This design was run with modified .lib files in place of the original ASAP7 PDK's. Gate delays, capacitances and power were changed (see the excerpt below), so these are not the results of the original ASAP7. The PDK's .lef, .gds and wire RC files are unchanged.

===== src/rtl/mem_pkg.sv =====
// Shared data-memory definitions: load size/sign codes and the memory address width.
package mem_pkg;

  // funct3 size/sign codes understood by data_memory.
  typedef enum logic [2:0] {
    LB  = 3'b000,
    LH  = 3'b001,
    LW  = 3'b010,
    LBU = 3'b100,
    LHU = 3'b101
  } mem_ctrl_t;

  localparam int DMEM_ADDR_WIDTH = 12;

endpackage


===== src/rtl/dmem_arbiter_if.sv =====
// Bundle of the two requester ports plus the data_memory side of the arbiter.
interface dmem_arbiter_if
  import mem_pkg::*;
#(
  parameter int DATA_WIDTH = 32,
  parameter int ADDR_WIDTH = DMEM_ADDR_WIDTH
);

  // Port 0: core load/store path.
  logic                  req0_valid;
  logic                  req0_ready;
  logic                  req0_we;
  logic [2:0]            req0_ctrl;
  logic [ADDR_WIDTH-1:0] req0_addr;
  logic [DATA_WIDTH-1:0] req0_wdata;
  logic                  rsp0_valid;
  logic [DATA_WIDTH-1:0] rsp0_rdata;

  // Port 1: debug/loader path.
  logic                  req1_valid;
  logic                  req1_ready;
  logic                  req1_we;
  logic [2:0]            req1_ctrl;
  logic [ADDR_WIDTH-1:0] req1_addr;
  logic [DATA_WIDTH-1:0] req1_wdata;
  logic                  req1_lock;
  logic                  rsp1_valid;
  logic [DATA_WIDTH-1:0] rsp1_rdata;

  // Memory side.
  logic                  mem_write;
  logic [2:0]            mem_ctrl;
  logic [ADDR_WIDTH-1:0] mem_addr;
  logic [DATA_WIDTH-1:0] mem_wdata;
  logic [DATA_WIDTH-1:0] mem_rdata;

  // Arbiter side.
  modport slave (
    input  req0_valid, req0_we, req0_ctrl, req0_addr, req0_wdata,
    input  req1_valid, req1_we, req1_ctrl, req1_addr, req1_wdata, req1_lock,
    input  mem_rdata,
    output req0_ready, rsp0_valid, rsp0_rdata,
    output req1_ready, rsp1_valid, rsp1_rdata,
    output mem_write, mem_ctrl, mem_addr, mem_wdata
  );

  // Requester/memory side.
  modport master (
    output req0_valid, req0_we, req0_ctrl, req0_addr, req0_wdata,
    output req1_valid, req1_we, req1_ctrl, req1_addr, req1_wdata, req1_lock,
    output mem_rdata,
    input  req0_ready, rsp0_valid, rsp0_rdata,
    input  req1_ready, rsp1_valid, rsp1_rdata,
    input  mem_write, mem_ctrl, mem_addr, mem_wdata
  );

endinterface


===== src/rtl/rr_arb2.sv =====
// Two-requester round-robin grant. A set lock restricts the grant to requester 1.
module rr_arb2 (
  input  logic [1:0] req,
  input  logic       last,
  input  logic       lock,
  output logic [1:0] gnt
);

  // Grant: lock masks requester 0; on conflict the requester not served last wins.
  always_comb begin
    gnt = 2'b00;
    if (lock) begin
      gnt = {req[1], 1'b0};
    end else begin
      case (req)
        2'b00:   gnt = 2'b00;
        2'b01:   gnt = 2'b01;
        2'b10:   gnt = 2'b10;
        2'b11:   gnt = last ? 2'b01 : 2'b10;
        default: gnt = 2'b00;
      endcase
    end
  end

endmodule


===== src/rtl/dmem_arbiter.sv =====
// Shares one data_memory between the core (port 0) and the debug/loader (port 1).
// One beat per clock; responses are registered one cycle after the grant.
module dmem_arbiter
  import mem_pkg::*;
#(
  parameter int DATA_WIDTH = 32,
  parameter int ADDR_WIDTH = DMEM_ADDR_WIDTH
) (
  input  logic           clk,
  input  logic           rst,
  dmem_arbiter_if.slave  bus
);

  logic [1:0]            req_s;
  logic [1:0]            gnt_s;
  logic [ADDR_WIDTH-1:0] addr_s;

  logic                  last_q, last_d;
  logic                  lock_q, lock_d;
  logic                  rsp0_valid_q, rsp0_valid_d;
  logic                  rsp1_valid_q, rsp1_valid_d;
  logic [DATA_WIDTH-1:0] rsp0_rdata_q, rsp0_rdata_d;
  logic [DATA_WIDTH-1:0] rsp1_rdata_q, rsp1_rdata_d;

  assign req_s = {bus.req1_valid, bus.req0_valid};

  rr_arb2 u_arb (
    .req  (req_s),
    .last (last_q),
    .lock (lock_q),
    .gnt  (gnt_s)
  );

  assign bus.req0_ready = gnt_s[0];
  assign bus.req1_ready = gnt_s[1];
  assign bus.rsp0_valid = rsp0_valid_q;
  assign bus.rsp1_valid = rsp1_valid_q;
  assign bus.rsp0_rdata = rsp0_rdata_q;
  assign bus.rsp1_rdata = rsp1_rdata_q;
  assign bus.mem_addr   = addr_s;

  // Memory field mux: port 1 only when granted, otherwise port 0 with write gated by its grant.
  always_comb begin
    bus.mem_write = 1'b0;
    bus.mem_ctrl  = bus.req0_ctrl;
    addr_s        = bus.req0_addr;
    bus.mem_wdata = bus.req0_wdata;
    if (gnt_s[1]) begin
      bus.mem_write = bus.req1_we;
      bus.mem_ctrl  = bus.req1_ctrl;
      addr_s        = bus.req1_addr;
      bus.mem_wdata = bus.req1_wdata;
    end else begin
      bus.mem_write = gnt_s[0] & bus.req0_we;
    end
  end

  // Next state: priority/lock tracking and response capture for the granted beat.
  always_comb begin
    last_d       = last_q;
    lock_d       = lock_q;
    rsp0_valid_d = gnt_s[0];
    rsp1_valid_d = gnt_s[1];
    rsp0_rdata_d = rsp0_rdata_q;
    rsp1_rdata_d = rsp1_rdata_q;
    if (gnt_s[1]) begin
      last_d = 1'b1;
      lock_d = bus.req1_lock;
    end else if (gnt_s[0]) begin
      last_d = 1'b0;
    end else begin
      last_d = last_q;
    end
    // Store responses leave the load data register untouched.
    if (gnt_s[0] && !bus.req0_we) begin
      rsp0_rdata_d = bus.mem_rdata;
    end else begin
      rsp0_rdata_d = rsp0_rdata_q;
    end
    if (gnt_s[1] && !bus.req1_we) begin
      rsp1_rdata_d = bus.mem_rdata;
    end else begin
      rsp1_rdata_d = rsp1_rdata_q;
    end
  end

  // State registers; reset gives the core first priority and clears any lock.
  always_ff @(posedge clk or negedge rst) begin
    if (!rst) begin
      last_q       <= 1'b1;
      lock_q       <= 1'b0;
      rsp0_valid_q <= 1'b0;
      rsp1_valid_q <= 1'b0;
      rsp0_rdata_q <= {DATA_WIDTH{1'b0}};
      rsp1_rdata_q <= {DATA_WIDTH{1'b0}};
    end else begin
      last_q       <= last_d;
      lock_q       <= lock_d;
      rsp0_valid_q <= rsp0_valid_d;
      rsp1_valid_q <= rsp1_valid_d;
      rsp0_rdata_q <= rsp0_rdata_d;
      rsp1_rdata_q <= rsp1_rdata_d;
    end
  end

endmodule


===== src/flat_wrapper.sv =====
// flat-port wrapper written by rule: the top's interface ports become plain ports
module dmem_arbiter_flat import mem_pkg::*;
#(
  parameter int DATA_WIDTH = 32,
  parameter int ADDR_WIDTH = DMEM_ADDR_WIDTH
)
  (clk, rst, bus_req0_valid, bus_req0_we, bus_req0_ctrl, bus_req0_addr, bus_req0_wdata, bus_req1_valid, bus_req1_we, bus_req1_ctrl, bus_req1_addr, bus_req1_wdata, bus_req1_lock, bus_mem_rdata, bus_req0_ready, bus_rsp0_valid, bus_rsp0_rdata, bus_req1_ready, bus_rsp1_valid, bus_rsp1_rdata, bus_mem_write, bus_mem_ctrl, bus_mem_addr, bus_mem_wdata);
  dmem_arbiter_if #(.DATA_WIDTH(DATA_WIDTH), .ADDR_WIDTH(ADDR_WIDTH)) bus_i ();
  input  logic clk;
  input  logic rst;
  input wire logic [$bits(bus_i.req0_valid)-1:0] bus_req0_valid;
  input wire logic [$bits(bus_i.req0_we)-1:0] bus_req0_we;
  input wire logic [$bits(bus_i.req0_ctrl)-1:0] bus_req0_ctrl;
  input wire logic [$bits(bus_i.req0_addr)-1:0] bus_req0_addr;
  input wire logic [$bits(bus_i.req0_wdata)-1:0] bus_req0_wdata;
  input wire logic [$bits(bus_i.req1_valid)-1:0] bus_req1_valid;
  input wire logic [$bits(bus_i.req1_we)-1:0] bus_req1_we;
  input wire logic [$bits(bus_i.req1_ctrl)-1:0] bus_req1_ctrl;
  input wire logic [$bits(bus_i.req1_addr)-1:0] bus_req1_addr;
  input wire logic [$bits(bus_i.req1_wdata)-1:0] bus_req1_wdata;
  input wire logic [$bits(bus_i.req1_lock)-1:0] bus_req1_lock;
  input wire logic [$bits(bus_i.mem_rdata)-1:0] bus_mem_rdata;
  output wire logic [$bits(bus_i.req0_ready)-1:0] bus_req0_ready;
  output wire logic [$bits(bus_i.rsp0_valid)-1:0] bus_rsp0_valid;
  output wire logic [$bits(bus_i.rsp0_rdata)-1:0] bus_rsp0_rdata;
  output wire logic [$bits(bus_i.req1_ready)-1:0] bus_req1_ready;
  output wire logic [$bits(bus_i.rsp1_valid)-1:0] bus_rsp1_valid;
  output wire logic [$bits(bus_i.rsp1_rdata)-1:0] bus_rsp1_rdata;
  output wire logic [$bits(bus_i.mem_write)-1:0] bus_mem_write;
  output wire logic [$bits(bus_i.mem_ctrl)-1:0] bus_mem_ctrl;
  output wire logic [$bits(bus_i.mem_addr)-1:0] bus_mem_addr;
  output wire logic [$bits(bus_i.mem_wdata)-1:0] bus_mem_wdata;
  assign bus_i.req0_valid = bus_req0_valid;
  assign bus_i.req0_we = bus_req0_we;
  assign bus_i.req0_ctrl = bus_req0_ctrl;
  assign bus_i.req0_addr = bus_req0_addr;
  assign bus_i.req0_wdata = bus_req0_wdata;
  assign bus_i.req1_valid = bus_req1_valid;
  assign bus_i.req1_we = bus_req1_we;
  assign bus_i.req1_ctrl = bus_req1_ctrl;
  assign bus_i.req1_addr = bus_req1_addr;
  assign bus_i.req1_wdata = bus_req1_wdata;
  assign bus_i.req1_lock = bus_req1_lock;
  assign bus_i.mem_rdata = bus_mem_rdata;
  assign bus_req0_ready = bus_i.req0_ready;
  assign bus_rsp0_valid = bus_i.rsp0_valid;
  assign bus_rsp0_rdata = bus_i.rsp0_rdata;
  assign bus_req1_ready = bus_i.req1_ready;
  assign bus_rsp1_valid = bus_i.rsp1_valid;
  assign bus_rsp1_rdata = bus_i.rsp1_rdata;
  assign bus_mem_write = bus_i.mem_write;
  assign bus_mem_ctrl = bus_i.mem_ctrl;
  assign bus_mem_addr = bus_i.mem_addr;
  assign bus_mem_wdata = bus_i.mem_wdata;
  dmem_arbiter #(.DATA_WIDTH(DATA_WIDTH), .ADDR_WIDTH(ADDR_WIDTH)) u_core (.clk(clk), .rst(rst), .bus(bus_i));
endmodule

===== config.mk =====
export PLATFORM = asap7
export DESIGN_NAME = dmem_arbiter_flat
export DESIGN_NICKNAME = d
export VERILOG_FILES = /design/src/rtl/mem_pkg.sv /design/src/rtl/dmem_arbiter_if.sv /design/src/rtl/rr_arb2.sv /design/src/rtl/dmem_arbiter.sv /design/src/flat_wrapper.sv
export SDC_FILE = /design/constraint.sdc
export NUM_CORES = 1
export LEC_CHECK = 0
export ABC_AREA = 1
export BUFFER_PORTS_ARGS = -buffer_cell BUFx4_ASAP7_75t_R
export CAP_MARGIN = 20
export CORE_AREA = 1 1 14.4 11.3
export CORNER = TC
export DETAILED_ROUTE_END_ITERATION = 16
export DIE_AREA = 0 0 15.4 12.3
export PLACE_DENSITY = 0.81
export RECOVER_POWER = 50
export SKIP_LAST_GASP = 1
export SLEW_MARGIN = 10
export SYNTH_ARGS = -nofsm -noshare
export SYNTH_HDL_FRONTEND = slang
export SYNTH_SLANG_ARGS = --single-unit
export TC_NLDM_LIB_FILES = /design/modified/asap7sc7p5t_AO_RVT_TT_nldm_211120.lib /design/modified/asap7sc7p5t_INVBUF_RVT_TT_nldm_220122.lib /design/modified/asap7sc7p5t_OA_RVT_TT_nldm_211120.lib /design/modified/asap7sc7p5t_SIMPLE_RVT_TT_nldm_211120.lib /design/modified/asap7sc7p5t_SEQ_RVT_TT_nldm_220123.lib

===== constraint.sdc =====
# times in ps, capacitances in fF
create_clock -name clk -period 240 [get_ports clk]
set_clock_uncertainty 10 [all_clocks]
set_input_delay 48 -clock clk [delete_from_list [all_inputs] [get_ports clk]]
set_output_delay 48 -clock clk [all_outputs]
set_load 5 [all_outputs]

===== asap7_excerpts/config.mk =====
# Excerpt of asap7/config.mk
# The design's config.mk overrides what is set with ?=.
export DONT_USE_CELLS          = *x1p*_ASAP7* *xp*_ASAP7*
export DONT_USE_CELLS          += SDF* ICG*
export IO_PLACER_H             ?= M4
export IO_PLACER_V             ?= M5
export PLACE_DENSITY ?= 0.60
export MIN_ROUTING_LAYER       ?= M2
export MIN_CLK_ROUTING_LAYER   ?= M4
export MAX_ROUTING_LAYER       ?= M7

===== asap7_excerpts/tech.lef =====
# Excerpt of asap7/lef/asap7_tech_1x_201209.lef
LAYER M2
  TYPE ROUTING ;
  DIRECTION HORIZONTAL ;
  WIDTH 0.018 ;
  PITCH 0.045 0.036 ;
END M2
LAYER M3
  TYPE ROUTING ;
  DIRECTION VERTICAL ;
  PITCH 0.036 ;
  WIDTH 0.018 ;
END M3
LAYER M4
  TYPE ROUTING ;
  DIRECTION HORIZONTAL ;
  PITCH 0.048 ;
  WIDTH 0.024 ;
END M4
LAYER M5
  TYPE ROUTING ;
  DIRECTION VERTICAL ;
  PITCH 0.048 ;
  WIDTH 0.024 ;
END M5
LAYER M6
  TYPE ROUTING ;
  DIRECTION HORIZONTAL ;
  PITCH 0.064 ;
  WIDTH 0.032 ;
END M6
LAYER M7
  TYPE ROUTING ;
  DIRECTION VERTICAL ;
  PITCH 0.064 ;
  WIDTH 0.032 ;
  TYPE ROUTING ;
  DIRECTION VERTICAL ;
END M7
# Excerpt of asap7/lef/asap7sc7p5t_28_R_1x_220121a.lef
SITE asap7sc7p5t
  CLASS CORE ;
  SIZE 0.054 BY 0.270 ;
END asap7sc7p5t

===== asap7_excerpts/setRC.tcl =====
# Excerpt of asap7/setRC.tcl
# Resistance in kohm and capacitance in fF, per um of wire. Final timing uses extracted values instead.
set_layer_rc -layer M2 -resistance 4.62311E-02 -capacitance 1.84542E-01
set_layer_rc -layer M3 -resistance 3.63251E-02 -capacitance 1.53955E-01
set_layer_rc -layer M4 -resistance 2.03083E-02 -capacitance 1.89434E-01
set_layer_rc -layer M5 -resistance 1.93005E-02 -capacitance 1.71593E-01
set_layer_rc -layer M6 -resistance 1.18619E-02 -capacitance 1.76146E-01
set_layer_rc -layer M7 -resistance 1.25311E-02 -capacitance 1.47030E-01
set_wire_rc -signal -resistance 3.23151E-02 -capacitance 1.73323E-01
set_wire_rc -clock -resistance 5.13971E-02 -capacitance 1.44549E-01

===== asap7_excerpts/modified/cells.lib =====
/* Modified .lib (not the original ASAP7 values) */
/* An excerpt, not the whole library; the values are the modified ones that the flow read. Cells:
   for some kinds of gate, the type with the most total area after synthesis of run 1. Some cells of
   the worst setup path after synthesis of run 1 are included. Some of that path's arcs have their
   delay table, with only the index points near the path's slews and loads. The other tables are
   samples, cut to their first index points. All files have the units and conditions of the first.
   Everything else is left out. */
/* /design/modified/asap7sc7p5t_AO_RVT_TT_nldm_211120.lib (modified) */
library (asap7sc7p5t_AO_RVT_TT_nldm_211120) {
  delay_model : table_lookup;
  capacitive_load_unit (1,ff);
  leakage_power_unit : "1pW";
  time_unit : "1ps";
  voltage_unit : "1V";
  nom_voltage : 0.7;
  lu_table_template (delay_template_7x7_x1) {
    variable_1 : input_net_transition;
    variable_2 : total_output_net_capacitance;
  }
  cell (AOI21x1_ASAP7_75t_R) {
    area : 0.11664;
    leakage_power () {
      value : 104.106;
    }
    pin (Y) {
      direction : output;
      function : "(!A1 * !B) + (!A2 * !B)";
      timing () {
        related_pin : "A1";
        timing_sense : negative_unate;
        timing_type : combinational;
        cell_fall (delay_template_7x7_x1) {
          index_1 ("10, 20, 40");
          index_2 ("2.88, 5.76, 11.52");
          values ( \
            "11.1002, 16.8584, 28.2863", \
            "13.4544, 19.156, 30.6029", \
            "17.5395, 23.9604, 35.361" \
          );
        }
      }
    }
    pin (A1) {
      direction : input;
      capacitance : 1.15702;
    }
    pin (A2) {
      direction : input;
      capacitance : 1.00182;
    }
    pin (B) {
      direction : input;
      capacitance : 1.17974;
    }
  }
}
/* /design/modified/asap7sc7p5t_INVBUF_RVT_TT_nldm_220122.lib (modified) */
library (asap7sc7p5t_INVBUF_RVT_TT_nldm_211120) {
  lu_table_template (delay_template_7x7_x1) {
    variable_1 : input_net_transition;
    variable_2 : total_output_net_capacitance;
  }
  cell (BUFx12f_ASAP7_75t_R) {
    area : 0.26244;
    leakage_power () {
      value : 507.498;
    }
    pin (Y) {
      direction : output;
      function : "A";
    }
    pin (A) {
      direction : input;
      capacitance : 2.48345;
    }
  }
  cell (BUFx3_ASAP7_75t_R) {
    area : 0.08748;
    pin (Y) {
      direction : output;
      function : "A";
      timing () {
        related_pin : "A";
        timing_sense : positive_unate;
        timing_type : combinational;
        cell_fall (delay_template_7x7_x1) {
          index_1 ("20, 40");
          index_2 ("2.88, 5.76, 11.52");
          values ( \
            "15.0266, 17.3431, 21.3752", \
            "18.9457, 21.3391, 25.4915" \
          );
        }
      }
    }
    pin (A) {
      direction : input;
      capacitance : 0.667365;
    }
  }
  cell (INVx1_ASAP7_75t_R) {
    area : 0.04374;
    leakage_power () {
      value : 26.6026;
    }
    pin (Y) {
      direction : output;
      function : "!A";
      timing () {
        related_pin : "A";
        timing_sense : negative_unate;
        timing_type : combinational;
        cell_rise (delay_template_7x7_x1) {
          index_1 ("5, 10, 20");
          index_2 ("0.72, 1.44, 2.88");
          values ( \
            "4.90408, 6.98729, 11.0586", \
            "6.17655, 8.24729, 12.2922", \
            "8.23117, 10.8407, 15.0269" \
          );
        }
      }
    }
    pin (A) {
      direction : input;
      capacitance : 0.812106;
    }
  }
}
/* /design/modified/asap7sc7p5t_OA_RVT_TT_nldm_211120.lib (modified) */
library (asap7sc7p5t_OA_RVT_TT_nldm_211120) {
  lu_table_template (delay_template_7x7_x1) {
    variable_1 : input_net_transition;
    variable_2 : total_output_net_capacitance;
  }
  power_lut_template (power_template_7x7_x1) {
    variable_1 : input_transition_time;
    variable_2 : total_output_net_capacitance;
  }
  cell (OAI21x1_ASAP7_75t_R) {
    area : 0.11664;
    leakage_power () {
      value : 77.0468;
    }
    pin (Y) {
      direction : output;
      function : "(!A1 * !A2) + (!B)";
      timing () {
        related_pin : "A2";
        timing_sense : negative_unate;
        timing_type : combinational;
        cell_rise (delay_template_7x7_x1) {
          index_1 ("5, 10, 20, 40");
          index_2 ("2.88, 5.76, 11.52");
          values ( \
            "14.8493, 23.6618, 41.2736", \
            "15.9447, 24.7803, 42.3882", \
            "18.0563, 26.8997, 44.4806", \
            "22.0476, 31.1219, 48.8484" \
          );
        }
      }
      internal_power () {
        related_pin : "B";
        when : "(!A1 * A2)";
        rise_power (power_template_7x7_x1) {
          index_1 ("5, 10");
          index_2 ("0.72, 1.44, 2.88");
          values ( \
            "0.42502, 0.429585, 0.43692", \
            "0.41264, 0.420908, 0.423912" \
          );
        }
      }
    }
    pin (A1) {
      direction : input;
      capacitance : 1.22364;
    }
    pin (A2) {
      direction : input;
      capacitance : 1.04775;
    }
    pin (B) {
      direction : input;
      capacitance : 1.37576;
    }
  }
}
/* /design/modified/asap7sc7p5t_SIMPLE_RVT_TT_nldm_211120.lib (modified) */
library (asap7sc7p5t_SIMPLE_RVT_TT_nldm_211120) {
  lu_table_template (delay_template_7x7_x1) {
    variable_1 : input_net_transition;
    variable_2 : total_output_net_capacitance;
  }
  power_lut_template (power_template_7x7_x1) {
    variable_1 : input_transition_time;
    variable_2 : total_output_net_capacitance;
  }
  cell (AND2x2_ASAP7_75t_R) {
    area : 0.08748;
    leakage_power () {
      value : 119.829;
    }
    pin (Y) {
      direction : output;
      function : "(A * B)";
      timing () {
        related_pin : "A";
        timing_sense : positive_unate;
        timing_type : combinational;
        cell_rise (delay_template_7x7_x1) {
          index_1 ("5, 10, 20");
          index_2 ("1.44, 2.88, 5.76");
          values ( \
            "10.5957, 12.5495, 15.9441", \
            "11.2561, 13.2041, 16.6118", \
            "12.5149, 14.4595, 17.8585" \
          );
        }
      }
    }
    pin (A) {
      direction : input;
      capacitance : 0.555825;
    }
    pin (B) {
      direction : input;
      capacitance : 0.60527;
    }
  }
  cell (NAND2x1_ASAP7_75t_R) {
    area : 0.08748;
    leakage_power () {
      value : 72.076;
    }
    pin (Y) {
      direction : output;
      function : "(!A) + (!B)";
      internal_power () {
        related_pin : "B";
        rise_power (power_template_7x7_x1) {
          index_1 ("5, 10, 20");
          index_2 ("0.72, 1.44, 2.88");
          values ( \
            "0.298598, 0.310476, 0.320097", \
            "0.286851, 0.296157, 0.306922", \
            "0.27523, 0.282311, 0.293037" \
          );
        }
      }
    }
    pin (A) {
      direction : input;
      capacitance : 1.0694;
    }
    pin (B) {
      direction : input;
      capacitance : 1.06956;
    }
  }
  cell (NAND2x2_ASAP7_75t_R) {
    area : 0.1458;
    pin (Y) {
      direction : output;
      function : "(!A) + (!B)";
      timing () {
        related_pin : "A";
        timing_sense : negative_unate;
        timing_type : combinational;
        cell_rise (delay_template_7x7_x1) {
          index_1 ("20, 40, 80");
          index_2 ("2.88, 5.76");
          values ( \
            "11.214, 14.7215", \
            "15.17, 19.2517", \
            "20.8088, 26.3078" \
          );
        }
      }
    }
    pin (A) {
      direction : input;
      capacitance : 2.07581;
    }
    pin (B) {
      direction : input;
      capacitance : 2.20268;
    }
  }
  cell (TIEHIx1_ASAP7_75t_R) {
    area : 0.04374;
    leakage_power () {
      value : 0.464721;
    }
    pin (H) {
      direction : output;
      function : "1";
    }
  }
}
/* /design/modified/asap7sc7p5t_SEQ_RVT_TT_nldm_220123.lib (modified) */
library (asap7sc7p5t_SEQ_RVT_TT_nldm_220123) {
  lu_table_template (delay_template_7x7) {
    variable_1 : input_net_transition;
    variable_2 : total_output_net_capacitance;
  }
  power_lut_template (passive_power_template_7x1) {
    variable_1 : input_transition_time;
  }
  cell (DFFASRHQNx1_ASAP7_75t_R) {
    area : 0.37908;
    leakage_power () {
      value : 300.097;
    }
    pin (QN) {
      direction : output;
      function : "IQN";
      timing () {
        related_pin : "CLK";
        timing_sense : non_unate;
        timing_type : rising_edge;
        cell_fall (delay_template_7x7) {
          index_1 ("5, 10, 20");
          index_2 ("2.88, 5.76");
          values ( \
            "45.0348, 54.0324", \
            "46.1934, 55.1909", \
            "48.4452, 57.4443" \
          );
        }
      }
    }
    pin (CLK) {
      direction : input;
      capacitance : 0.486044;
      internal_power () {
        when : "(!D * !RESETN * !SETN * !QN)";
        rise_power (passive_power_template_7x1) {
          index_1 ("5, 10, 20");
          values ( \
            "0.408531, 0.404085, 0.396619" \
          );
        }
      }
    }
    pin (D) {
      direction : input;
      capacitance : 0.589763;
    }
    pin (RESETN) {
      direction : input;
      capacitance : 0.776779;
    }
    pin (SETN) {
      direction : input;
      capacitance : 1.13342;
    }
    ff (IQN,IQNN) {
      clear : "!SETN";
      clocked_on : "CLK";
      next_state : "!D";
      preset : "!RESETN";
    }
  }
}

Results with the modified .lib:
; Word level (Yosys, flattened, before mapping)
; Cells that the tools add are included.
[word_totals]
regBits = 68
in_bits = 133
output_inout_bits = 116
elab_cells = 25
[op_classes]
eq_ne = 3
n_mux = 9
n_bitwise = 1
reduce_logical = 6
[ops]
columns = cell, count
row1 = $mux 32, 1
row2 = $mux 12, 1
row3 = $pmux 2 s4, 1
row4 = $eq 2x2->1 const B, 2
row5 = $mux 2, 2
row6 = $mux 1, 3
row7 = $mux 3, 1
row8 = $eq 2x1->1 const B, 1
row9 = $logic_and 1x1->1, 2
row10 = $logic_not 1->1, 2
row11 = $logic_not 2->1, 1
row12 = $reduce_bool 2->1, 1
row13 = $and 1x1->1, 1

; Depth between registers and ports, before layout
; Gate-level depths: netlist of run 1.
[depth]
word_depth = 5
depth_mapped = 6

; Cells and area by module
; From an unflattened synthesis of run 1, not the netlist that was laid out.
[hier_totals]
hier_cells = 478
area_unflattened_um2 = 67.549
[modules_own_cells]
columns = module, n_inst, cells_per_inst, area_each_um2
row1 = dmem_arbiter, 1, 471, 67.024
row2 = rr_arb2, 1, 7, 0.525

; Worst setup path before layout of run 1
; No wires, ideal clock.
[synth_timing]
path_kind = register -> output
startpoint = register u_core.last_q
endpoint = output port bus_mem_addr[0]
arrival_ps = 138.7
setup_slack_ps = 43.3
stages_incl_launch_ff = 6
path_cell_list = DFFASRHQNx1 NAND2x2 AOI21x1 BUFx3 BUFx6f OAI21x1
[synth_via]
elab_chain_len = 4
[synth_rtl]
columns = element, line
row1 = "start, declared", dmem_arbiter.sv:18  ; logic last_q, last_d;
row2 = "start signal, assigned", dmem_arbiter.sv:97  ; last_q <= last_d;
row3 = $mux 2, rr_arb2.sv:19  ; 2'b11: gnt = last ? 2'b01 : 2'b10;
row4 = $pmux 2 s4, rr_arb2.sv:15  ; case (req)
row5 = $mux 2, rr_arb2.sv:12  ; if (lock) begin
row6 = named net bus_req1_ready, flat_wrapper.sv:26  ; output wire logic [$bits(bus_i.req1_ready)-1:0] bus_req1_ready;
row7 = $mux 12, dmem_arbiter.sv:48  ; if (gnt_s[1]) begin
row8 = "end, declared", flat_wrapper.sv:31  ; output wire logic [$bits(bus_i.mem_addr)-1:0] bus_mem_addr;
; The timed path passes the listed nets, and every way through them passes these cells.

; Final worst setup path of run 1
[layout_timing]
startpoint = register u_core.last_q
endpoint = output port bus_mem_wdata[0]
[layout_via]
elab_chain_len = 4
[layout_rtl]
columns = element, line
row1 = $mux 2, rr_arb2.sv:19
row2 = $pmux 2 s4, rr_arb2.sv:15
row3 = $mux 2, rr_arb2.sv:12
row4 = $mux 32, dmem_arbiter.sv:48
row5 = "end, declared", flat_wrapper.sv:32  ; output wire logic [$bits(bus_i.mem_wdata)-1:0] bus_mem_wdata;
; No other way between the ends.

; Cells and area after synthesis of run 1, for the excerpt's cell types
[synth_cell_usage]
columns = cell_type, count, area_um2
row1 = DFFASRHQNx1, 68, 25.777
row2 = NAND2x1, 113, 9.885
row3 = OAI21x1, 81, 9.448
row4 = INVx1, 148, 6.474
row5 = NAND2x2, 33, 4.811
row6 = BUFx12f, 6, 1.575
row7 = BUFx3, 7, 0.612
row8 = AND2x2, 2, 0.175
row9 = AOI21x1, 1, 0.117
row10 = TIEHIx1, 1, 0.044
row11 = types not in the excerpt (6), 49, 6.911
row12 = all cells, 509, 65.829

; Cell delays on the worst setup path before layout of run 1
; No wires, ideal clock.
[synth_path_start]
path_kind = register -> output
launch_clk_at_ps = 0.0
[synth_arcs]
columns = cell_type, pins, edges, input_slew_ps, output_load_fF, arc_delay_ps, out_arrival_ps
row1 = DFFASRHQNx1, CLK -> QN, rise -> fall, 0.0, 3.20, 44.9, 44.9
row2 = NAND2x2, A -> Y, fall -> rise, 26.9, 4.43, 14.6, 59.5
row3 = AOI21x1, A1 -> Y, rise -> fall, 17.6, 4.71, 16.5, 76.0
row4 = BUFx3, A -> Y, fall -> fall, 24.4, 10.90, 21.9, 97.8
row5 = BUFx6f, A -> Y, fall -> fall, 17.9, 15.02, 17.7, 115.5
row6 = OAI21x1, A2 -> Y, fall -> rise, 13.5, 5.00, 23.2, 138.7
[synth_path_end]
arrival_ps = 138.7
required_time_ps = 182.0
setup_slack_ps = 43.3

Results with the modified .lib:
==> metrics.txt, run 1 <==
# TYPE chip_impl_metric gauge
chip_impl_metric{name="ctsHtreeMaxLevel",unit=""} 3
chip_impl_metric{name="post_synth_instance_area",unit="sq um"} 65.8
chip_impl_metric{name="grt_pass1_wl",unit="um"} 2540
chip_impl_metric{name="synth-seq-cells",unit=""} 68
chip_impl_info{name="critPathLaunchType",value="flip-flop"} 1
chip_impl_metric{name="ys_seq_area_share",unit="%"} 39.2
chip_impl_metric{name="comb_power_share",unit="%"} 52.7
chip_impl_metric{name="first_drt_iteration_drcs",unit=""} 99
chip_impl_metric{name="data_arrival_time_of_the_critical_path",unit="ps"} 183
chip_impl_metric{name="max-vdd-ir-drop",unit="V"} 0.00583
chip_impl_metric{name="power_leakage",unit="nW"} 55.3
chip_impl_metric{name="post-route-period-util",unit="%"} 100
chip_impl_metric{name="synthCells",unit=""} 509
chip_impl_metric{name="clock_power_share",unit="%"} 12.7
chip_impl_metric{name="drtAntennaViolNets",unit=""} 0
chip_impl_info{name="timing.critical_path.slowest_stage_cell",value="DFFASRHQNx1_ASAP7_75t_R"} 1
chip_impl_metric{name="place_hpwl",unit="um"} 1360
chip_impl_metric{name="post_synth_num_cell_types",unit=""} 16
chip_impl_metric{name="layout-area-overhead-vs-synth",unit="%"} 53.9
chip_impl_info{name="violations",value="setup timing"} 1
chip_impl_metric{name="floorplan.initialDensity",unit="%"} 49.4
chip_impl_info{name="critPathMostFrequentCell",value="BUFx6f_ASAP7_75t_R"} 1
chip_impl_metric{name="layout-drive-gt1-share",unit="%"} 41.4
chip_impl_metric{name="clock_tree.buffer_depth",unit=""} 2
chip_impl_metric{name="slew_viols_final",unit=""} 0
chip_impl_metric{name="via_per_inst",unit=""} 5.76
chip_impl_info{name="nature_of_the_critical_path_endpoint",value="output pin"} 1
chip_impl_metric{name="track_usage",unit="%"} 10.5
chip_impl_metric{name="max_clock_freq",unit="MHz"} 4150
chip_impl_metric{name="worstMarginPinSlew",unit="ps"} 201
chip_impl_metric{name="drc",unit=""} 0
chip_impl_metric{name="worst_setup_hold_path_clk_slew",unit="ps"} 17
chip_impl_metric{name="first_global_vias",unit=""} 5297
chip_impl_metric{name="antennaDiodeCount",unit=""} 0
chip_impl_metric{name="finalHoldViolations",unit=""} 0
chip_impl_metric{name="layout_min_cycle_time",unit="ps"} 241
chip_impl_metric{name="final_critical_path_setup_slack",unit="ps"} -1.11
chip_impl_metric{name="rows",unit=""} 37
chip_impl_info{name="worstSetupPathType",value="flip-flop to output pin"} 1
chip_impl_metric{name="syn_avg_cell_area",unit="sq um"} 0.129
chip_impl_metric{name="chipHeight",unit="um"} 12.3
chip_impl_metric{name="max_cap_violations",unit=""} 0
chip_impl_info{name="cts_tree",value="built"} 1
chip_impl_metric{name="nFillCells",unit=""} 635
chip_impl_metric{name="full_die_area",unit="sq um"} 189
chip_impl_metric{name="buffer_ports.inserted",unit=""} 248
chip_impl_metric{name="num-nets-final",unit=""} 981
chip_impl_metric{name="synthesis.yosys.warnings",unit=""} 1
chip_impl_metric{name="grt_start_max_net_pins",unit=""} 65
chip_impl_info{name="master_cell_of_the_clock_root_buffer",value="BUFx4_ASAP7_75t_R"} 1
chip_impl_info{name="holdCritPathClass",value="input pin to flip-flop"} 1
chip_impl_metric{name="grt.overflow.total",unit=""} 0
chip_impl_metric{name="p_int",unit="mW"} 1.22
chip_impl_metric{name="routed_wirelength",unit="um"} 1710
chip_impl_metric{name="hold_buffers",unit=""} 0
chip_impl_metric{name="clock_sinks",unit=""} 68
chip_impl_metric{name="setup_violations",unit=""} 6
chip_impl_metric{name="critPathRequiredTime",unit="ps"} 182
chip_impl_metric{name="wire_per_inst",unit="um"} 1.84
chip_impl_metric{name="power.sequential.fraction",unit="%"} 34.6
chip_impl_metric{name="design.portCount",unit=""} 249
chip_impl_metric{name="cts_made_buffers",unit=""} 9
chip_impl_metric{name="core",unit="sq um"} 133
chip_impl_metric{name="dieWidth",unit="um"} 15.4
chip_impl_info{name="run_status",value="finished with violations"} 1
chip_impl_metric{name="clock_latency_of_the_later_clocked_register_in_the_worst_skew_pair",unit="ps"} 38
chip_impl_metric{name="fin_area",unit="sq um"} 101
chip_impl_metric{name="largest_driver_fanout_on_the_critical_path",unit=""} 8
chip_impl_metric{name="power_density",unit="nW/um^2"} 19600
chip_impl_info{name="rsz0062_at_grt",value="true"} 1
chip_impl_info{name="critical_path.cell_chain",value="NAND2x2 -> AOI21x1 -> BUFx6f -> BUFx6f -> BUFx12f -> NAND2x2 -> OAI21x1 -> BUFx6f"} 1
chip_impl_metric{name="power_switching_share",unit="%"} 38.4
chip_impl_metric{name="net-switching-power",unit="mW"} 0.761
chip_impl_metric{name="route.vias.total",unit=""} 5341
chip_impl_metric{name="dpl_cell_area",unit="sq um"} 94.6
chip_impl_metric{name="slew_hr",unit="%"} 37.3
chip_impl_metric{name="worst_path_largest_cell_delay",unit="ps"} 48
chip_impl_metric{name="post-layout-total-power",unit="mW"} 1.99
chip_impl_metric{name="drt-pass1-iter-count",unit=""} 3
chip_impl_metric{name="globalplace.congestion",unit=""} 0.588
[cells by family after synthesis]
logic type,synth area share [%]
buffers and inverters,15.2
flip-flops,39.2
AND/OR/NAND/NOR,30.9
AO/OA/AOI/OAI,14.7
other,0.0664
[critical path: cells and delay by family, from the launching register on]
family	cells	cell delay, ps
simple gates	2	17
flops	1	48
compound gates	2	21
buf+inv	4	53
[worst paths after layout]
check                      slack [ps]                                     to  cells after the start                             startpoint
min in group asynchronous          26  u_core.bus.rsp0_rdata[30]$_DFFE_PN0P_                      1                                    rst
min                                16  u_core.bus.rsp0_rdata[22]$_DFFE_PN0P_                      3                      bus_mem_rdata[22]
max reg2reg                        44   u_core.bus.rsp1_rdata[2]$_DFFE_PN0P_                      7              u_core.lock_q$_DFFE_PN0P_
max                                -1                       bus_mem_wdata[0]                      8              u_core.last_q$_DFFE_PN1P_
min reg2reg                        34  u_core.bus.rsp1_rdata[28]$_DFFE_PN0P_                      3  u_core.bus.rsp1_rdata[28]$_DFFE_PN0P_
max in group asynchronous         111  u_core.bus.rsp1_rdata[25]$_DFFE_PN0P_                      2                                    rst
[synth_stat cells (all sizes together)]
cell type | count | share of area, %
AND2 | 3 | 0.49
AOI21 | 1 | 0.18
BUF | 27 | 5.4
DFFASRHQN | 68 | 39
INV | 148 | 9.8
NAND2 | 146 | 22
NAND3 | 33 | 8.0
OA21 | 1 | 0.16
OAI21 | 81 | 14
TIEHI | 1 | 0.066
[flip-flops by register name, summed over array words and instances, names as in the netlist]
register / count
u_core.last_q: 1
u_core.bus.rsp1_rdata: 32
u_core.bus.rsp0_valid: 1
u_core.bus.rsp0_rdata: 32
u_core.bus.rsp1_valid: 1
u_core.lock_q: 1
[cell type report]
type	instances	area [sq um]	share of cell area [%]
Timing Repair Buffer	288	31.6	31.2
Multi-Input combinational cell	265	30.6	30.2
Sequential cell	68	25.8	25.4
Inverter	148	6.49	6.40
Tie cell	68	2.97	2.94
Tap cell	74	2.16	2.13
Clock buffer	10	1.24	1.22
Clock inverter	6	0.481	0.475
[power groups by stage]
stage / Clock [mW] / Combinational [mW] / Sequential [mW]
floorplan: 0 / 0.655 / 0.694
detailed placement: 0 / 0.985 / 0.698
global route: 0.264 / 1.08 / 0.691
finish: 0.252 / 1.05 / 0.686
CTS: 0.255 / 0.996 / 0.687
global placement: 0 / 0.978 / 0.696
[cells in the final DEF, fill, tap and decap left out]
| cell type | count |
|---|---|
| AND2x2_ASAP7_75t_R | 2 |
| AND2x4_ASAP7_75t_R | 1 |
| AOI21x1_ASAP7_75t_R | 1 |
| BUFx12_ASAP7_75t_R | 1 |
| BUFx12f_ASAP7_75t_R | 6 |
| BUFx16f_ASAP7_75t_R | 2 |
| BUFx2_ASAP7_75t_R | 2 |
| BUFx3_ASAP7_75t_R | 19 |
| BUFx4_ASAP7_75t_R | 235 |
| BUFx4f_ASAP7_75t_R | 9 |
| BUFx6f_ASAP7_75t_R | 23 |
| BUFx8_ASAP7_75t_R | 1 |
| DFFASRHQNx1_ASAP7_75t_R | 68 |
| INVx1_ASAP7_75t_R | 147 |
| INVx2_ASAP7_75t_R | 2 |
| INVx3_ASAP7_75t_R | 2 |
| INVx4_ASAP7_75t_R | 2 |
| INVx5_ASAP7_75t_R | 1 |
| NAND2x1_ASAP7_75t_R | 102 |
| NAND2x2_ASAP7_75t_R | 44 |
| NAND3x1_ASAP7_75t_R | 33 |
| OA21x2_ASAP7_75t_R | 1 |
| OAI21x1_ASAP7_75t_R | 81 |
| TIEHIx1_ASAP7_75t_R | 68 |
[stage by stage]
step / util [%] / hold WS [ps] / setup WS (ps) / setup TNS (ps) / std cells
after CTS: 72.5 / 15.8 / 0.379 / 0 / 905
after global routing: 76.0 / 13.8 / -7.90 / -207 / 927
after detailed placement: 71.0 / 31.0 / 16.4 / 0 / 886
final: 76.0 / 16.0 / -1.11 / -5.50 / 927
after global placement: 71.0 / 30.8 / 17.8 / 0 / 886
after floorplan: - / 20.1 / 43.3 / 0 / 576
[metal layers]
metal | routed length (um) | vias up | share of wire, % | global-route usage (%)
M7 | 0 | - | 0 | 0
M6 | 0 | 0 | 0 | 0
M5 | 147 | 0 | 8.6 | 5.10
M4 | 245 | 164 | 14 | 7.35
M3 | 777 | 409 | 46 | 19.8
M2 | 535 | 2688 | 31 | 19.8
M1 | - | 2080 | - | -
[repair_timing]
action | in CTS | in global routing
gates resized for setup | 2 | 65
gates cloned | 0 | 3
setup buffers | 3 | 19
endpoints found under the setup margin | 47 | 45
pin swaps | 1 | 17
No activity file was read; power rests on OpenSTA's default activity.
==> run 2, diff against run 1 <==
--- a/config.mk
+++ b/config.mk
@@ -5,14 +5,13 @@
 export SDC_FILE = /design/constraint.sdc
 export NUM_CORES = 1
 export LEC_CHECK = 0
-export ABC_AREA = 1
 export BUFFER_PORTS_ARGS = -buffer_cell BUFx4_ASAP7_75t_R
 export CAP_MARGIN = 20
-export CORE_AREA = 1 1 14.4 11.3
+export CORE_AREA = 1 1 13.5 10.6
 export CORNER = TC
 export DETAILED_ROUTE_END_ITERATION = 16
-export DIE_AREA = 0 0 15.4 12.3
-export PLACE_DENSITY = 0.81
+export DIE_AREA = 0 0 14.5 11.6
+export PLACE_DENSITY = 0.84
 export RECOVER_POWER = 50
 export SKIP_LAST_GASP = 1
 export SLEW_MARGIN = 10
Results with the modified .lib:
==> metrics.txt, run 2 <==
# TYPE chip_impl_metric gauge
chip_impl_metric{name="synthAdderAreaFrac",unit="%"} 0
chip_impl_metric{name="drc",unit=""} 0
chip_impl_metric{name="drtAntennaViolNets",unit=""} 0
chip_impl_metric{name="buffer_ports.inserted",unit=""} 248
chip_impl_metric{name="wire_per_inst",unit="um"} 2.30
chip_impl_metric{name="m3_wirelength",unit="um"} 800
chip_impl_metric{name="comb_power_share",unit="%"} 47.4
chip_impl_info{name="critical_path.cell_chain",value="NAND2x2 -> BUFx6f -> BUFx12f -> OA211x2 -> AO21x1 -> BUFx6f"} 1
chip_impl_metric{name="ctsHtreeMaxLevel",unit=""} 3
chip_impl_metric{name="worst_setup_hold_path_clk_slew",unit="ps"} 14
chip_impl_metric{name="clock_latency_of_the_later_clocked_register_in_the_worst_skew_pair",unit="ps"} 37
chip_impl_info{name="critical-path-top-delay-family",value="flip-flops"} 1
chip_impl_info{name="critPathLaunchType",value="flip-flop"} 1
chip_impl_metric{name="worst_path_largest_cell_delay",unit="ps"} 46
chip_impl_metric{name="route.m4.wl",unit="um"} 293
chip_impl_info{name="run_status",value="complete, no violations"} 1
chip_impl_metric{name="post_synth_num_cell_types",unit=""} 18
chip_impl_info{name="ys_dominant_reg_cell",value="DFFASRHQNx1_ASAP7_75t_R"} 1
chip_impl_metric{name="yosys.area_share.xor_xnor",unit="%"} 0
chip_impl_info{name="post_synth_main_area_contributors",value="DFFASRHQNx1_ASAP7_75t_R, OA211x2_ASAP7_75t_R, OAI22x1_ASAP7_75t_R"} 1
chip_impl_metric{name="finalHoldViolations",unit=""} 0
chip_impl_metric{name="synth_compound_area_share",unit="%"} 31.5
chip_impl_metric{name="core",unit="sq um"} 118
chip_impl_metric{name="layout_min_cycle_time",unit="ps"} 240
chip_impl_metric{name="design.portCount",unit=""} 249
chip_impl_metric{name="p_int",unit="mW"} 1.14
chip_impl_info{name="master_cell_of_the_clock_root_buffer",value="BUFx4_ASAP7_75t_R"} 1
chip_impl_info{name="layout.cells.most_common_list",value="BUFx4_ASAP7_75t_R, INVx1_ASAP7_75t_R, DFFASRHQNx1_ASAP7_75t_R, TIEHIx1_ASAP7_75t_R"} 1
chip_impl_metric{name="post_synth_instance_area",unit="sq um"} 57.3
chip_impl_metric{name="grt.overflow.total",unit=""} 0
chip_impl_metric{name="max_cap_violations",unit=""} 0
chip_impl_metric{name="data_arrival_time_of_the_critical_path",unit="ps"} 182
chip_impl_metric{name="cts_made_buffers",unit=""} 9
chip_impl_metric{name="clock_sinks",unit=""} 68
chip_impl_metric{name="floorplan.initialDensity",unit="%"} 48.6
chip_impl_info{name="yosysMostFrequentCell",value="INVx1_ASAP7_75t_R"} 1
chip_impl_info{name="final_common_cell",value="BUFx4_ASAP7_75t_R"} 1
chip_impl_metric{name="layout-area-overhead-vs-synth",unit="%"} 58.6
chip_impl_metric{name="power.sequential.fraction",unit="%"} 38.5
chip_impl_metric{name="syn_avg_cell_area",unit="sq um"} 0.137
chip_impl_metric{name="full_die_area",unit="sq um"} 168
chip_impl_metric{name="first_drt_iteration_drcs",unit=""} 219
chip_impl_metric{name="layout-drive-gt1-share",unit="%"} 52.0
chip_impl_metric{name="track_usage",unit="%"} 12.5
chip_impl_metric{name="num-nets-final",unit=""} 857
chip_impl_metric{name="slew_viols_final",unit=""} 0
chip_impl_metric{name="largest_driver_fanout_on_the_critical_path",unit=""} 24
chip_impl_metric{name="net-switching-power",unit="mW"} 0.575
chip_impl_metric{name="antennaDiodeCount",unit=""} 0
chip_impl_metric{name="worstMarginPinSlew",unit="ps"} 165
chip_impl_metric{name="asyncSetResetFlopFracSynth",unit="%"} 100
chip_impl_metric{name="slew_hr",unit="%"} 48.5
chip_impl_metric{name="first_global_vias",unit=""} 5181
chip_impl_metric{name="setup_violations",unit=""} 0
chip_impl_metric{name="max-vdd-ir-drop",unit="V"} 0.00510
chip_impl_metric{name="nFillCells",unit=""} 570
chip_impl_info{name="timing.critical_path.slowest_stage_cell",value="DFFASRHQNx1_ASAP7_75t_R"} 1
chip_impl_metric{name="power_density",unit="nW/um^2"} 18900
chip_impl_info{name="nature_of_the_critical_path_endpoint",value="output pin"} 1
chip_impl_info{name="netlist_top_cells_count",value="INVx1_ASAP7_75t_R, DFFASRHQNx1_ASAP7_75t_R, AO21x1_ASAP7_75t_R, OA211x2_ASAP7_75t_R, BUFx2_ASAP7_75t_R"} 1
chip_impl_info{name="rsz0062_at_grt",value="true"} 1
chip_impl_metric{name="globalplace.congestion",unit=""} 0.586
chip_impl_metric{name="dieWidth",unit="um"} 14.5
chip_impl_metric{name="clock_power_share",unit="%"} 14.1
chip_impl_metric{name="max_clock_freq",unit="MHz"} 4170
chip_impl_metric{name="drt-pass1-iter-count",unit=""} 4
chip_impl_info{name="holdCritPathClass",value="input pin to flip-flop"} 1
chip_impl_metric{name="power_leakage",unit="nW"} 51.2
chip_impl_metric{name="synthesis.yosys.warnings",unit=""} 1
chip_impl_metric{name="critPathRequiredTime",unit="ps"} 182
chip_impl_metric{name="synth-seq-cells",unit=""} 68
chip_impl_metric{name="clock_tree.buffer_depth",unit=""} 2
chip_impl_metric{name="grt_start_max_net_pins",unit=""} 55
chip_impl_info{name="synth_largest_area_cell",value="DFFASRHQNx1_ASAP7_75t_R"} 1
chip_impl_info{name="critPathMostFrequentCell",value="BUFx6f_ASAP7_75t_R"} 1
chip_impl_metric{name="route.vias.total",unit=""} 5644
chip_impl_metric{name="detailed_routing_wirelength_on_m2",unit="um"} 584
chip_impl_info{name="largest_family_of_logic_cells_by_synthesized_area",value="compound AO/OA/AOI/OAI gates"} 1
chip_impl_metric{name="worst_hold_slack",unit="ps"} 18.4
chip_impl_metric{name="rows",unit=""} 35
chip_impl_metric{name="synthCells",unit=""} 419
chip_impl_metric{name="place_hpwl",unit="um"} 1380
chip_impl_metric{name="chipHeight",unit="um"} 11.6
chip_impl_metric{name="synth-simple-area-share",unit="%"} 11.9
chip_impl_metric{name="ys_seq_area_share",unit="%"} 45.0
chip_impl_metric{name="power_switching_share",unit="%"} 33.4
chip_impl_metric{name="via_per_inst",unit=""} 7.06
chip_impl_metric{name="utilization",unit="%"} 77.0
chip_impl_metric{name="grt_pass1_wl",unit="um"} 2700
chip_impl_metric{name="routed_wirelength",unit="um"} 1840
chip_impl_info{name="worstSetupPathType",value="flip-flop to output pin"} 1
chip_impl_metric{name="critical_path_buf_inv_count",unit=""} 3
chip_impl_metric{name="post_synth_top_area_share",unit="%"} 45.0
chip_impl_metric{name="hold_buffers",unit=""} 0
chip_impl_metric{name="post-route-period-util",unit="%"} 99.8
chip_impl_info{name="cts_tree",value="built"} 1
-- run 2: cell count changes in the layout (fill, tap and decap cells not counted), moves of 6 or more --
cell                 change
OA21x2_ASAP7_75t_R      +33
OR4x1_ASAP7_75t_R       +32
NAND2x2_ASAP7_75t_R     -43
NAND2x1_ASAP7_75t_R     -71
OAI22x1_ASAP7_75t_R     +30
AO21x1_ASAP7_75t_R      +48
BUFx3_ASAP7_75t_R        -6
OA211x2_ASAP7_75t_R     +48
BUFx6f_ASAP7_75t_R      +17
BUFx4_ASAP7_75t_R       -26
OAI21x1_ASAP7_75t_R     -80
INVx1_ASAP7_75t_R       -79
NAND3x1_ASAP7_75t_R     -33
-- run 2: stage by stage --
stage	TNS [ps]	total power, mW	instance area, sq um	instances	setup slack [ps]
floorplan	0	1.15	60.2	486	40.0
global placement	0	1.43	85.4	770	15.0
detailed placement	0	1.44	85.4	770	8.62
CTS	0	1.68	87.3	788	1.11
global route	-144	1.76	90.8	799	-6.06
finish	0	1.72	90.8	799	0.410
-- run 2: cells by family (layout without fill, tap and decap cells) --
logic type      Yosys count  count (layout)
compound gates          163             163
buf+inv                 115             358
flops                    68              68
other cells               1              68
simple gates             72              72
-- run 2: final timing paths --
kind	start	to	slack (ps)	cells past startpoint
max in group asynchronous	rst	u_core.bus.rsp1_rdata[8]$_DFFE_PN0P_	119	2
worst max register to register	u_core.lock_q$_DFFE_PN0P_	u_core.bus.rsp1_rdata[14]$_DFFE_PN0P_	40	6
worst min-delay path	bus_mem_rdata[20]	u_core.bus.rsp1_rdata[20]$_DFFE_PN0P_	18	3
worst max-delay path	u_core.lock_q$_DFFE_PN0P_	bus_mem_addr[4]	0.4	6
min in group asynchronous	rst	u_core.bus.rsp0_rdata[4]$_DFFE_PN0P_	28	1
worst min register to register	u_core.bus.rsp1_rdata[9]$_DFFE_PN0P_	u_core.bus.rsp1_rdata[9]$_DFFE_PN0P_	29	1
-- run 2: routing by layer --
metal / part of all wire (%) / vias up / global-route usage [%]
M1: - / 1994 / -
M2: 32 / 2849 / 28.1
M3: 44 / 617 / 22.2
M4: 16 / 184 / 6.21
M5: 8.7 / 0 / 5.82
M6: 0 / 0 / 0
M7: 0 / - / 0
-- run 2: worst reg2reg max path, stage delays in order, from the launching register on --
cell and delay (ps):
DFFASRHQNx1_ASAP7_75t_R 47, NAND2x2_ASAP7_75t_R 15, BUFx6f_ASAP7_75t_R 13, BUFx10_ASAP7_75t_R 15
OA211x2_ASAP7_75t_R 26, BUFx3_ASAP7_75t_R 26, OA22x2_ASAP7_75t_R 37
-- run 2: timing repair --
action | in CTS | in global routing
pin swaps | 0 | 39
gates cloned | 0 | 5
endpoints found under the setup margin | 49 | 49
setup buffers | 2 | 6
resized for setup | 1 | 106
-- run 2: layout make-up --
type                       instances  area (sq um)  area share (%)
tap                               70          2.04            2.25
multi-input combinational        235          24.9            27.5
sequential                        68          25.8            28.4
timing repair buffer             273          30.3            33.4
inverter                          69          3.03            3.34
clock inverter                     1        0.0583          0.0642
clock buffer                      15          1.66            1.83
tie                               68          2.97            3.28
-- run 2: power groups by stage --
stage          logic, mW  clock network [mW]  registers, mW
2_1_floorplan      0.487                   0          0.663
3_3_place_gp       0.760                   0          0.668
3_5_place_dp       0.765                   0          0.670
4_1_cts            0.771               0.243          0.661
5_1_grt            0.839               0.254          0.665
6_report           0.816               0.242          0.661
==> run 3, diff against run 2 <==
--- a/config.mk
+++ b/config.mk
@@ -11,7 +11,7 @@
 export CORNER = TC
 export DETAILED_ROUTE_END_ITERATION = 16
 export DIE_AREA = 0 0 14.5 11.6
-export PLACE_DENSITY = 0.84
+export PLACE_DENSITY = 0.94
 export RECOVER_POWER = 50
 export SKIP_LAST_GASP = 1
 export SLEW_MARGIN = 10
Results with the modified .lib:
==> metrics.txt, run 3 (same netlist as run 2, synthesis figures left out) <==
# TYPE chip_impl_metric gauge
chip_impl_metric{name="grt_pass1_wl",unit="um"} 2820
chip_impl_metric{name="max_cap_violations",unit=""} 0
chip_impl_metric{name="full_die_area",unit="sq um"} 168
chip_impl_metric{name="net-switching-power",unit="mW"} 0.586
chip_impl_metric{name="largest_driver_fanout_on_the_critical_path",unit=""} 8
chip_impl_metric{name="wire_per_inst",unit="um"} 2.56
chip_impl_info{name="rsz0062_at_grt",value="true"} 1
chip_impl_metric{name="layout-area-overhead-vs-synth",unit="%"} 60.5
chip_impl_metric{name="cts_made_buffers",unit=""} 9
chip_impl_metric{name="max_clock_freq",unit="MHz"} 4090
chip_impl_metric{name="power_density",unit="nW/um^2"} 18700
chip_impl_metric{name="via_per_inst",unit=""} 7.36
chip_impl_metric{name="dieWidth",unit="um"} 14.5
chip_impl_metric{name="setup_violations",unit=""} 21
chip_impl_metric{name="layout_min_cycle_time",unit="ps"} 245
chip_impl_metric{name="clock_sinks",unit=""} 68
chip_impl_metric{name="hold_buffers",unit=""} 0
chip_impl_info{name="critPathLaunchType",value="flip-flop"} 1
chip_impl_metric{name="slew_viols_final",unit=""} 0
chip_impl_metric{name="critPathRequiredTime",unit="ps"} 182
chip_impl_metric{name="antennaDiodeCount",unit=""} 0
chip_impl_info{name="final_common_cell",value="BUFx4_ASAP7_75t_R"} 1
chip_impl_info{name="critPathMostFrequentCell",value="BUFx6f_ASAP7_75t_R"} 1
chip_impl_metric{name="power_switching_share",unit="%"} 34.1
chip_impl_metric{name="worst_path_largest_cell_delay",unit="ps"} 48
chip_impl_info{name="run_status",value="finished with violations"} 1
chip_impl_metric{name="track_usage",unit="%"} 13.3
chip_impl_metric{name="worst_setup_hold_path_clk_slew",unit="ps"} 13
chip_impl_metric{name="layout-drive-gt1-share",unit="%"} 52.4
chip_impl_metric{name="globalplace.congestion",unit=""} 0.603
chip_impl_metric{name="power.sequential.fraction",unit="%"} 38.6
chip_impl_metric{name="data_arrival_time_of_the_critical_path",unit="ps"} 187
chip_impl_info{name="nature_of_the_critical_path_endpoint",value="output pin"} 1
chip_impl_info{name="holdCritPathClass",value="input pin to flip-flop"} 1
chip_impl_metric{name="routed_wirelength",unit="um"} 2070
chip_impl_metric{name="dp_cells",unit=""} 773
chip_impl_metric{name="final_critical_path_setup_slack",unit="ps"} -4.59
chip_impl_metric{name="buffer_ports.inserted",unit=""} 248
chip_impl_metric{name="finalHoldViolations",unit=""} 0
chip_impl_info{name="critical_path.cell_chain",value="NAND2x2 -> BUFx6f -> BUFx16f -> OA211x2 -> AO21x1 -> BUFx6f"} 1
chip_impl_metric{name="place_hpwl",unit="um"} 1480
chip_impl_metric{name="drt-pass1-iter-count",unit=""} 4
chip_impl_metric{name="clock_latency_of_the_later_clocked_register_in_the_worst_skew_pair",unit="ps"} 37
chip_impl_metric{name="drc",unit=""} 0
chip_impl_metric{name="power_leakage",unit="nW"} 52.4
chip_impl_metric{name="first_drt_iteration_drcs",unit=""} 203
chip_impl_metric{name="floorplan.initialDensity",unit="%"} 48.6
chip_impl_metric{name="num-nets-final",unit=""} 865
chip_impl_metric{name="grt.overflow.total",unit=""} 0
chip_impl_metric{name="final_cells",unit=""} 806
chip_impl_metric{name="comb_power_share",unit="%"} 48.4
chip_impl_metric{name="ctsHtreeMaxLevel",unit=""} 3
chip_impl_metric{name="chipHeight",unit="um"} 11.6
chip_impl_info{name="master_cell_of_the_clock_root_buffer",value="BUFx4_ASAP7_75t_R"} 1
chip_impl_metric{name="utilization",unit="%"} 78.0
chip_impl_metric{name="core",unit="sq um"} 118
chip_impl_metric{name="design.portCount",unit=""} 249
chip_impl_info{name="violations",value="setup timing"} 1
chip_impl_metric{name="first_global_vias",unit=""} 5309
chip_impl_metric{name="clock_tree.buffer_depth",unit=""} 2
chip_impl_info{name="cts_tree",value="built"} 1
chip_impl_metric{name="rows",unit=""} 35
chip_impl_metric{name="route.vias.total",unit=""} 5931
chip_impl_info{name="layout.cells.most_common_list",value="BUFx4_ASAP7_75t_R, INVx1_ASAP7_75t_R, DFFASRHQNx1_ASAP7_75t_R, TIEHIx1_ASAP7_75t_R"} 1
chip_impl_metric{name="worst_hold_slack",unit="ps"} 18.1
chip_impl_metric{name="p_int",unit="mW"} 1.13
chip_impl_metric{name="clock_power_share",unit="%"} 13.1
chip_impl_info{name="timing.critical_path.slowest_stage_cell",value="DFFASRHQNx1_ASAP7_75t_R"} 1
chip_impl_metric{name="drtAntennaViolNets",unit=""} 0
chip_impl_metric{name="post-layout-total-power",unit="mW"} 1.72
chip_impl_metric{name="slew_hr",unit="%"} 48.0
chip_impl_metric{name="post-route-period-util",unit="%"} 102
chip_impl_info{name="worstSetupPathType",value="flip-flop to output pin"} 1
chip_impl_metric{name="max-vdd-ir-drop",unit="V"} 0.00485
chip_impl_metric{name="grt_start_max_net_pins",unit=""} 52
chip_impl_metric{name="worstMarginPinSlew",unit="ps"} 166
-- run 3: changes by cell type in the layout (fill, tap and decap cells not counted), moves of 2 or more --
| cell | change |
|---|---|
| BUFx3_ASAP7_75t_R | +4 |
| BUFx12f_ASAP7_75t_R | +2 |
| BUFx4f_ASAP7_75t_R | -6 |
| BUFx6f_ASAP7_75t_R | +7 |
-- run 3: stage by stage --
step                      setup TNS (ps)  setup WS [ps]  cell area (sq um)
after floorplan                        0           40.0               60.2
after global placement                 0           17.9               85.6
after detailed placement               0           16.2               85.6
after CTS                          -4.18          -1.41               87.6
after global routing                -190          -8.31               91.9
final                              -41.8          -4.59               91.9
-- run 3: worst paths after layout --
kind	startpoint	to	slack [ps]	cells past startpoint
max	u_core.lock_q$_DFFE_PN0P_	bus_mem_addr[1]	-5	6
min	bus_mem_rdata[16]	u_core.bus.rsp1_rdata[16]$_DFFE_PN0P_	18	3
max reg2reg	u_core.last_q$_DFFE_PN1P_	u_core.bus.rsp0_rdata[3]$_DFFE_PN0P_	48	5
min reg2reg	u_core.bus.rsp1_rdata[17]$_DFFE_PN0P_	u_core.bus.rsp1_rdata[17]$_DFFE_PN0P_	29	1
max in group asynchronous	rst	u_core.bus.rsp0_rdata[15]$_DFFE_PN0P_	105	2
min in group asynchronous	rst	u_core.bus.rsp1_rdata[10]$_DFFE_PN0P_	24	1
-- run 3: layout make-up --
type | instances | area (sq um)
Clock inverter | 2 | 0.117
Timing Repair Buffer | 281 | 31.6
Fill cell | 520 | 26.0
Inverter | 69 | 3.03
Sequential cell | 68 | 25.8
Clock buffer | 13 | 1.41
Tie cell | 68 | 2.97
Multi-Input combinational cell | 235 | 24.9
Tap cell | 70 | 2.04
-- run 3: timing repair --
action | in CTS | in global routing
setup buffers | 1 | 10
cloned | 1 | 6
endpoints found under the setup margin | 48 | 49
gates resized for setup | 8 | 105
pin swaps | 0 | 10
-- run 3: routing by layer --
layer	vias up	global-route usage (%)	wire length (um)
M1	2009	-	-
M2	3010	28.9	599
M3	720	24.3	937
M4	192	6.40	350
M5	0	6.29	179
M6	0	0	0
M7	-	0	0
-- run 3: worst max-delay path, delay by kind of cell, from the launching register on --
kind	cells	cell delay (ps)
flops	1	48
simple gates	1	12
compound gates	2	45
buf+inv	3	37
-- run 3: power by group through the flow --
stage | Clock [mW] | Combinational, mW | Sequential (mW)
final | 0.225 | 0.832 | 0.663
after global routing | 0.235 | 0.852 | 0.666
after CTS | 0.225 | 0.775 | 0.662
after detailed placement | 0 | 0.769 | 0.671
after global placement | 0 | 0.761 | 0.668
after floorplan | 0 | 0.487 | 0.663
